`src/rtl/alu_operand_pkg.sv`:
```
// Shared types and helpers for the ALU operand register.
package alu_operand_pkg;

   // Operand register lifecycle: nothing loaded, holding an operand, or frozen by hold.
   typedef enum logic [1:0] {
      EMPTY  = 2'd0,
      LOADED = 2'd1,
      FROZEN = 2'd2
   } operand_state_t;

   // Widest enable vector the helper below accepts.
   localparam int MAX_SRC = 32;

   // True when more than one bit of v is set: clearing the lowest set bit leaves something behind.
   function automatic logic popcount_gt1(input logic [MAX_SRC-1:0] v);
      return (v & (v - MAX_SRC'(1))) != '0;
   endfunction

endpackage

```
`src/rtl/operand_source_select.sv`:
```
// Combinational source picker: lowest-index enabled source wins, optionally inverted.
module operand_source_select
   import alu_operand_pkg::*;
#(
   parameter int WIDTH   = 8,
   parameter int NUM_SRC = 3
) (
   input  logic [NUM_SRC*WIDTH-1:0] src_in,
   input  logic [NUM_SRC-1:0]       src_en,
   input  logic [NUM_SRC-1:0]       invert_en,
   output logic                     sel_valid,
   output logic [WIDTH-1:0]         sel_data,
   output logic                     multi_hit
);

   // Each source after its own inversion; only the selected one is ever used,
   // so an invert bit without a matching enable has no effect.
   logic [WIDTH-1:0] cand [NUM_SRC];

   genvar gi;
   generate
      for (gi = 0; gi < NUM_SRC; gi++) begin : g_cand
         assign cand[gi] = invert_en[gi] ? ~src_in[gi*WIDTH +: WIDTH]
                                         :  src_in[gi*WIDTH +: WIDTH];
      end
   endgenerate

   // Priority mux: scan from the top down so the lowest enabled index is written last.
   always_comb begin
      sel_data = '0;
      for (int i = NUM_SRC - 1; i >= 0; i--) begin
         if (src_en[i]) begin
            sel_data = cand[i];
         end
      end
   end

   assign sel_valid = |src_en;
   assign multi_hit = popcount_gt1(MAX_SRC'(src_en));

endmodule

```
`src/rtl/alu_operand_register.sv`:
```
// ALU operand input register: N selectable sources with per-source invert,
// empty/loaded/frozen tracking, a previous-operand shadow and a sticky conflict flag.
module alu_operand_register
   import alu_operand_pkg::*;
#(
   parameter int               WIDTH       = 8,
   parameter int               NUM_SRC     = 3,
   parameter logic [WIDTH-1:0] RESET_VALUE = '0,
   parameter bit               BYPASS      = 1'b0
) (
   input  logic                     clk,
   input  logic                     reset,
   input  logic [NUM_SRC*WIDTH-1:0] src_IN,
   input  logic [NUM_SRC-1:0]       src_EN,
   input  logic [NUM_SRC-1:0]       invert_EN,
   input  logic                     hold_IN,
   input  logic                     clear_IN,
   output logic [WIDTH-1:0]         value_OUT,
   output logic [WIDTH-1:0]         prev_OUT,
   output logic                     valid_OUT,
   output logic                     frozen_OUT,
   output logic                     conflict_OUT
);

   operand_state_t   state_reg, state_next;
   logic [WIDTH-1:0] value_reg, value_next;
   logic [WIDTH-1:0] prev_reg, prev_next;
   logic             valid_reg, valid_next;
   logic             conflict_reg, conflict_next;

   logic             sel_valid;
   logic [WIDTH-1:0] sel_data;
   logic             multi_hit;
   logic             load_accept;

   operand_source_select #(
      .WIDTH   (WIDTH),
      .NUM_SRC (NUM_SRC)
   ) u_select (
      .src_in    (src_IN),
      .src_en    (src_EN),
      .invert_en (invert_EN),
      .sel_valid (sel_valid),
      .sel_data  (sel_data),
      .multi_hit (multi_hit)
   );

   // A load lands only when nothing of higher precedence is active this cycle.
   assign load_accept = sel_valid && !hold_IN && !clear_IN && !reset;

   // State and datapath registers; reset forces EMPTY even while hold is high.
   always_ff @(posedge clk) begin
      if (reset) begin
         state_reg    <= EMPTY;
         value_reg    <= RESET_VALUE;
         prev_reg     <= RESET_VALUE;
         valid_reg    <= 1'b0;
         conflict_reg <= 1'b0;
      end else begin
         state_reg    <= state_next;
         value_reg    <= value_next;
         prev_reg     <= prev_next;
         valid_reg    <= valid_next;
         conflict_reg <= conflict_next;
      end
   end

   // Next-state logic in precedence order: clear, then hold, then load/release.
   always_comb begin
      state_next    = state_reg;
      value_next    = value_reg;
      prev_next     = prev_reg;
      valid_next    = valid_reg;
      conflict_next = conflict_reg;

      if (clear_IN) begin
         // Clear wipes contents; a simultaneous hold still leaves us frozen (but empty).
         value_next    = RESET_VALUE;
         prev_next     = RESET_VALUE;
         valid_next    = 1'b0;
         conflict_next = 1'b0;
         state_next    = hold_IN ? FROZEN : EMPTY;
      end else if (hold_IN) begin
         state_next = FROZEN;
      end else if (load_accept) begin
         // Also covers the release cycle out of FROZEN.
         prev_next  = value_reg;
         value_next = sel_data;
         valid_next = 1'b1;
         state_next = LOADED;
         if (multi_hit) begin
            conflict_next = 1'b1;
         end
      end else if (state_reg == FROZEN) begin
         state_next = valid_reg ? LOADED : EMPTY;
      end
   end

   assign prev_OUT   = prev_reg;
   assign valid_OUT  = valid_reg;
   assign frozen_OUT = (state_reg == FROZEN);

   generate
      if (BYPASS) begin : g_bypass
         assign value_OUT = load_accept ? sel_data : value_reg;
      end else begin : g_registered
         assign value_OUT = value_reg;
      end

      // With a single source two enables can never coincide.
      if (NUM_SRC == 1) begin : g_single_src
         assign conflict_OUT = 1'b0;
      end else begin : g_multi_src
         assign conflict_OUT = conflict_reg;
      end
   endgenerate

endmodule
```
`config.mk`:
```
export PLATFORM = asap7
export DESIGN_NAME = alu_operand_register
export DESIGN_NICKNAME = d
export VERILOG_FILES = /design/src/rtl/alu_operand_pkg.sv /design/src/rtl/operand_source_select.sv /design/src/rtl/alu_operand_register.sv
export SDC_FILE = /design/constraint.sdc
export NUM_CORES = 1
export LEC_CHECK = 0
export BUFFER_PORTS_ARGS = -buffer_cell BUFx2_ASAP7_75t_R
export CELL_PAD_IN_SITES_DETAIL_PLACEMENT = 1
export CELL_PAD_IN_SITES_GLOBAL_PLACEMENT = 1
export CORE_MARGIN = 1
export CORE_UTILIZATION = 34
export CORNER = BC
export CTS_CLUSTER_DIAMETER = 20
export DETAILED_ROUTE_END_ITERATION = 8
export PLACE_DENSITY_LB_ADDON = 0.1
export SETUP_SLACK_MARGIN = 5.0
export SLEW_MARGIN = 20
export SYNTH_ARGS = -nofsm -noshare
export SYNTH_HDL_FRONTEND = slang
export SYNTH_SLANG_ARGS = --single-unit
```
`constraint.sdc`:
```
# times in ps, capacitances in fF
create_clock -name clk -period 150 [get_ports clk]
set_input_delay 15 -clock clk [delete_from_list [all_inputs] [get_ports clk]]
set_output_delay 15 -clock clk [all_outputs]
set_load 1 [all_outputs]
```
# Word level (Yosys, flattened, before mapping)
# Cells that the tools add are included.
[totals]
word_cells = 36
output_inout_bits = 19
ff_bits = 20
input_bits = 34
[op_classes]
addsub = 1
mux = 12
n_bitwise = 5
reduce_logical = 12
n_eq_ne = 1
[ops]
columns = ["cell", "n"]
rows = [
  ["$mux 8", 6],
  ["$and 3x32->32", 1],
  ["$reduce_bool 32->1", 1],
  ["$not 8->8", 3],
  ["$mux 2", 5],
  ["$reduce_bool 4->1", 1],
  ["$sub 3x1->4 const B", 1],
  ["$logic_and 1x1->1", 3],
  ["$logic_not 1->1", 3],
  ["$reduce_and 3->1", 1],
  ["$reduce_or 3->1", 1],
  ["$eq 2x2->1 const B", 1],
  ["$reduce_and 2->1", 1],
  ["$reduce_or 2->1", 1],
  ["$mux 1", 1],
  ["$not 1->1", 1],
]

# Depth between registers and ports, before layout
# Gate-level depths: netlist of the first run.
[logic_depth]
word_depth = 7
ltp_mapped = 6
mapped_depth_nobuf = 4

# Cells and area by module
# From an unflattened synthesis of the first run, not the netlist that was laid out.
[hier_totals]
hier_cells = 150
hier_area_um2 = 20.091
[by_module_without_submodules]
columns = ["mod", "cells_each", "n_inst", "area_each_um2", "seq_area_each_um2"]
rows = [
  ["alu_operand_register", 100, 1, 13.370, 5.832],
  ["operand_source_select", 50, 1, 6.721, 0.000],
]

# Least setup slack after synthesis of the first run
# OpenSTA, ideal clock, no wires.
[synth_timing]
path_kind = "input-to-reg"
start = "input src_EN[0]"
end = "register prev_reg[0], in the netlist prev_OUT[0]"
stages = 6
path_buffers = 2
setup_time_ps = 10.1
t_arrival_ps = 138.5
required_time_ps = 139.9
setup_slack_ps = 1.4
cell_sequence = "BUFx6f OR3x2 NAND3x2 BUFx6f NAND2x1 OA211x2"
[synth_via]
elab_chain_cells = 5
[synth_lines]
columns = ["item", "line", "source"]
rows = [
  ["start, declared", "alu_operand_register.sv:14", "input logic [NUM_SRC-1:0] src_EN,"],
  ["$reduce_or 3->1", "operand_source_select.sv:38", "assign sel_valid = |src_en;"],
  ["$logic_and 1x1->1 (3 in a row)", "alu_operand_register.sv:49", "assign load_accept = sel_valid && !hold_IN && !clear_IN && !reset;"],
  ["$reduce_and 2->1 (no line)", "-", ""],
  ["end signal, assigned", "alu_operand_register.sv:62", "prev_reg <= prev_next;"],
  ["end, declared", "alu_operand_register.sv:27", "logic [WIDTH-1:0] prev_reg, prev_next;"],
]
# Every way passes these cells.
# A chain may end at the register's enable or synchronous reset.

# Worst setup path after layout of the first run
[layout_timing]
start = "register state_reg[1]"
end = "output frozen_OUT"
[layout_via]
elab_chain_cells = 1
[layout_lines]
columns = ["item", "line", "source"]
rows = [
  ["start, declared", "alu_operand_register.sv:25", "operand_state_t state_reg, state_next;"],
  ["start signal, assigned", "alu_operand_register.sv:60", "state_reg <= state_next;"],
  ["$eq 2x2->1", "alu_operand_register.sv:101", "assign frozen_OUT = (state_reg == FROZEN);"],
  ["end, declared", "alu_operand_register.sv:21", "output logic frozen_OUT,"],
]
# Every way passes these cells.

==> results of run 1 <==
-- cells in the final DEF (no fill, tap or decap), types with 2 or more instances in the layout --
master,count
AO32x1,8
AND2x2,3
XOR2x2,16
BUFx2,58
OA211x2,9
XNOR2x2,8
BUFx6f,2
NAND2x1,8
AO21x1,2
BUFx3,4
DFFHQNx1,20
INVx1,21
AOI21x1,9
AO221x1,8
-- where the power goes --
| part | internal [W] | total (W) | switching, W |
|---|---|---|---|
| Combinational | 0.0000756 | 0.000127 | 0.0000510 |
| Clock | 0.0000275 | 0.0000887 | 0.0000612 |
| Sequential | 0.000209 | 0.000213 | 0.00000404 |
-- area by class of cell --
cell class	count	area [µm²]
inverter	21	0.919
fill	357	27.2
tap	52	1.52
sequential	20	5.83
clock buffer	3	0.219
multi-input combinational	78	10.1
timing repair buffer	61	4.65
-- synthesized netlist by cell type (2+ instances only) --
cell type / count
AND2x2: 3
AO32x1: 8
XNOR2x2: 8
DFFHQNx1: 20
NAND2x1: 8
XOR2x2: 16
AOI21x1: 9
AO221x1: 8
BUFx6f: 2
INVx1: 21
BUFx2: 7
AO21x1: 2
OA211x2: 9
-- per-stage QoR --
stage / cells / utilization [%] / worst slack (ps) / total power, W
2_1_floorplan: 129 / - / 1.69 / 0.000311
3_3_place_gp: 229 / 45.2 / 6.00 / 0.000345
3_5_place_dp: 229 / 45.2 / 3.26 / 0.000347
4_1_cts: 235 / 46.1 / 17.7 / 0.000431
5_1_grt: 235 / 46.1 / 14.5 / 0.000441
6_report: 235 / 46.1 / 18.7 / 0.000428
-- cell families after synthesis --
group,after synthesis
flip-flops,20
adder cells (fa/ha/maj),1
buffers and inverters,31
AND/OR/NAND/NOR,16
XOR/XNOR,24
AO/OA/AOI/OAI,37
-- layer usage --
layer	wire, µm	share of wire (%)	vias up	track usage (%)
M6	0	0	0	0
M4	38	10	26	3.09
M3	165	43	71	10.4
M7	0	0	-	0
M2	151	40	687	11.4
M5	26	6.8	0	3.48
M1	-	-	547	-
-- critical path, cell delays in order, from the launching register on --
cell      delay (ps)
DFFHQNx1          46
INVx1              8
AND2x2            15
BUFx2             13
-- worst paths after layout --
check,startpoint,to,cells past startpoint
worst min-delay path,clear_IN,state_reg[1],4
worst min register to register,value_OUT[7],value_OUT[7],2
worst max-delay path,state_reg[1],frozen_OUT,3
worst max register to register,state_reg[0],state_reg[1],3
-- what timing repair did --
item                                   in CTS  in global routing
resized for setup                           0                  0
hold buffers                                3                  0
endpoints found under the hold margin       1                  0
==> metrics.csv, run 1 <==
stage,metric,value,unit
pwr,power_density,18400,mW/mm²
grt,grt_overflow,0,
synthesis,postSynthAreaPerCell,0.138,µm²
run_status,status,completed,
finish,area_growth,31.0,%
drt,wirelength,381,µm
worst_setup_path,cp.arrival,116,ps
drt,drc,0,
synthesis,yosysTopAreaCellShare,32.9,%
grt,grt_util_all_layers,5.76,%
clock_tree,clkSinkCount,20,
drt,ant_nets,0,
drt,drt-vias-per-instance,5.66,
clock_tree,cts_tree,built,
sta,worstMarginPinSlew,43.2,ps
worst_setup_path,crit_path_end_kind,output port,
placed_design,postPlaceCellArea,22.8,µm²
pwr,ir_drop,0.00316,V
pwr,cellLeakagePower,14.9,nW
min_path,hp-class,input port to register,
worst_setup_path,critPathLaunchType,register,
floorplanning,io-pin-count,53,
sta,finalSetupViolations,0,
job,maxCapViolCount,0,
clock_tree,clk_pin_slew,25,ps
floorplanning,core-area,50.4,µm²
synthesis,synthXorXnorAreaFrac,21.7,%
drt,num_vias,1331,
synthesis,synthCells,129,
sta,drv_slew,0,
synthesis,synth_compound_area_share,25.3,%
sta,rsz0062_at_grt,no,
placed_design,numPortBuffers,52,
clock_tree,root_buffer,BUFx2,
synthesis,synth-seq-area-share,32.9,%
finish,final_nets,219,
drt,wire_per_inst,1.62,µm
sta,relSlewSlack,86.5,%
floorplanning,core.rowCount,26,
grt,grt_pass1_wl,623,µm
synthesis,synth_nets,163,
worst_setup_path,timing_worst_setup_path_type,register to output port,
sta,skew,1.37,ps
floorplanning,dieArea,85.1,µm²
clock_tree,cts_buffers,3,
synthesis,synth_seq_cells,20,
synthesis,synth.largest_area_cell,DFFHQNx1,
drt,drt_iter0_drc,32,
synthesis,synth-simple-area-share,9.20,%
drt,first_pass_iters,3,
placed_design,dp_hpwl,320,µm
clock_tree,htree_levels,1,
sta,finalCritPeriodShare,87.6,%
synthesis,syn_area,17.7,µm²
synthesis,synth_area_leaders,"DFFHQNx1 33%, XOR2x2 14%, XNOR2x2 7.2%",
sta,setup_tns,0,ps
sta,finalCriticalPeriod,131,ps
worst_setup_path,ff2ff_setup_slack,46,ps
synthesis,yosys_warnings,1,
grt,grt_max_degree,18,
synthesis,synthAdderAreaFrac,0.740,%
worst_setup_path,cp.required,135,ps
synthesis,synth_flop_cell,DFFHQNx1,
synthesis,synth_comb_area_leader,compound AO/OA/AOI/OAI gates,
clock_tree,clk_latency,33,ps
sta,finalHoldViolations,0,
synthesis,yosysUniqueCellTypes,21,
finish,fin_area,23.2,µm²
finish,diodes,0,
floorplanning,fp.dieW,9.22,µm
synthesis,async_flop_share,0,%
worst_setup_path,crit_fanout,3,
sta,holdWs,10.2,ps
grt,grt_pass1_vias,1360,
clock_tree,cts_setup_buffers,0,
floorplanning,fp.dieH,9.22,µm
sta,max_freq,7610,MHz
finish,drive_above_1_share,56.3,%
placed_design,place.gp.congestion,0.509,
clock_tree,clock_path_buffers,2,
floorplanning,start_util,35.2,%
(Power assumes the default switching activity.)
==> run 2: changes to the inputs <==
Settings changed: CORE_ASPECT_RATIO from default to 0.9.
==> run 2 against run 1 <==
Net effect:
- clock skew fell by 1.1 ps
- critical endpoint unchanged
- non-clock buffer count stayed put
- hold slack better by 2.1 ps
- register-to-register slack hardly changed
==> metrics.csv, run 2 (synthesized netlist as in run 1, its figures left out) <==
stage,metric,value,unit,change
sta,max_freq,7630,MHz,+0.24%
clock_tree,htree_levels,1,,unchanged
clock_tree,cts_buffers,3,,unchanged
floorplanning,core.rowCount,25,,-3.8%
grt,grt_pass1_wl,612,µm,-1.8%
placed_design,postPlaceCellArea,22.7,µm²,-0.26%
worst_setup_path,crit_path_end_kind,output port,,
clock_tree,post_cts_resized,0,,unchanged
drt,drt_iter0_drc,9,,-72%
drt,wire_per_inst,1.61,µm,-0.99%
worst_setup_path,timing_worst_setup_path_type,register to output port,,
clock_tree,cts_setup_buffers,0,,unchanged
sta,finalCritPeriodShare,87.3,%,-0.21 points
pwr,power_density,18300,mW/mm²,-0.56%
sta,holdWs,12.3,ps,+2.14 ps
placed_design,dp_hpwl,318,µm,-0.44%
drt,num_vias,1311,,-1.5%
finish,layout_commonest_cell,BUFx2,,
floorplanning,fp.dieW,9.61,µm,+4.2%
floorplanning,start_util,34.8,%,-0.42 points
finish,fin_area,23.2,µm²,-0.25%
grt,grt_max_degree,18,,unchanged
sta,rsz0062_at_grt,no,,
finish,diodes,0,,unchanged
pwr,ir_drop,0.00328,V,+3.9%
drt,ant_nets,0,,unchanged
sta,worstMarginPinSlew,42.9,ps,-0.368 ps
clock_tree,clkSinkCount,20,,unchanged
job,maxCapViolCount,0,,unchanged
sta,finalHoldViolations,0,,unchanged
grt,grt_pass1_vias,1372,,+0.88%
sta,fin_ws,19.0,ps,+0.317 ps
placed_design,dpl_worst_slack,5.13,ps,+1.88 ps
drt,wirelength,374,µm,-1.8%
sta,setup_tns,0,ps,unchanged
floorplanning,io-pin-count,53,,unchanged
sta,drv_slew,0,,unchanged
worst_setup_path,critPathLaunchType,register,,
drt,drc,0,,unchanged
worst_setup_path,cp.arrival,116,ps,about the same
worst_setup_path,cp.required,135,ps,about the same
sta,finalCriticalPeriod,131,ps,-0.316 ps
sta,relSlewSlack,86.6,%,+0.11 points
min_path,hp-class,input port to register,,
finish,drive_above_1_share,56.3,%,unchanged
placed_design,numPortBuffers,52,,unchanged
finish,final_nets,219,,unchanged
drt,first_pass_iters,3,,unchanged
sta,skew,0.296,ps,-1.08 ps
floorplanning,dieArea,85.1,µm²,about the same
clock_tree,root_buffer,BUFx2,,
worst_setup_path,crit_fanout,3,,unchanged
clock_tree,clock_path_buffers,2,,unchanged
finish,final_cell_mix,"58 x BUFx2, 21 x INVx1, 20 x DFFHQNx1",,
floorplanning,fp.dieH,8.85,µm,-4.0%
finish,area_growth,30.6,%,
clock_tree,clk_pin_slew,24,ps,about the same
grt,grt_overflow,0,,unchanged
clock_tree,clk_latency,33,ps,about the same
drt,drt-vias-per-instance,5.63,,-0.66%
clock_tree,cts_tree,built,,
pwr,cellLeakagePower,14.9,nW,unchanged
grt,grt_util_all_layers,5.74,%,-0.023 points
sta,finalSetupViolations,0,,unchanged
placed_design,place.gp.congestion,0.503,,-1.2%
clock_tree,cts_hold_buf,3,,unchanged
run_status,status,completed,,
finish,final_core_util,45.4,%,-0.67 points
floorplanning,core-area,51.0,µm²,+1.2%
-- run 2: cell counts in the layout (fill, tap and decap cells not counted) --
No cell type changed its count.
-- run 2: report_power, final --
part	leakage [nW]	switching [W]	internal (W)	total (W)
registers	3.28	0.00000406	0.000209	0.000213
logic	11.4	0.0000507	0.0000756	0.000126
clock network	0.130	0.0000580	0.0000275	0.0000854
total	14.9	0.000113	0.000312	0.000425
-- run 2: critical path: stages, from the launching register on --
cell	delay (ps)
DFFHQNx1	47
INVx1	7
AND2x2	15
BUFx2	13
-- run 2: metal layers --
metal / share of wire [%] / vias to the layer above / wire, µm / GRT usage [%]
M1: - / 547 / - / -
M2: 39 / 658 / 145 / 11.7
M3: 43 / 82 / 162 / 10.3
M4: 12 / 24 / 46 / 3.57
M5: 5.3 / 0 / 20 / 2.65
M6: 0 / 0 / 0 / 0
M7: 0 / - / 0 / 0
-- run 2: cell type report --
cell class                 count  area [µm²]
fill                         357        27.8
multi-input combinational     78        10.1
sequential                    20        5.83
timing repair buffer          61        4.65
tap                           50        1.46
inverter                      21       0.919
clock buffer                   3       0.219
-- run 2: per-stage QoR --
step	std cells	power, W
floorplan	129	0.000311
global placement	227	0.000345
detailed placement	227	0.000347
CTS	233	0.000430
global route	233	0.000439
finish	233	0.000425
-- run 2: worst paths after layout --
check / startpoint / end / slack [ps] / depth (start not counted)
worst max-delay path: state_reg[1] / frozen_OUT / 19 / 3
worst min-delay path: clear_IN / state_reg[1] / 12 / 4
worst max register to register: state_reg[0] / state_reg[1] / 45 / 3
worst min register to register: value_OUT[7] / value_OUT[7] / 49 / 2
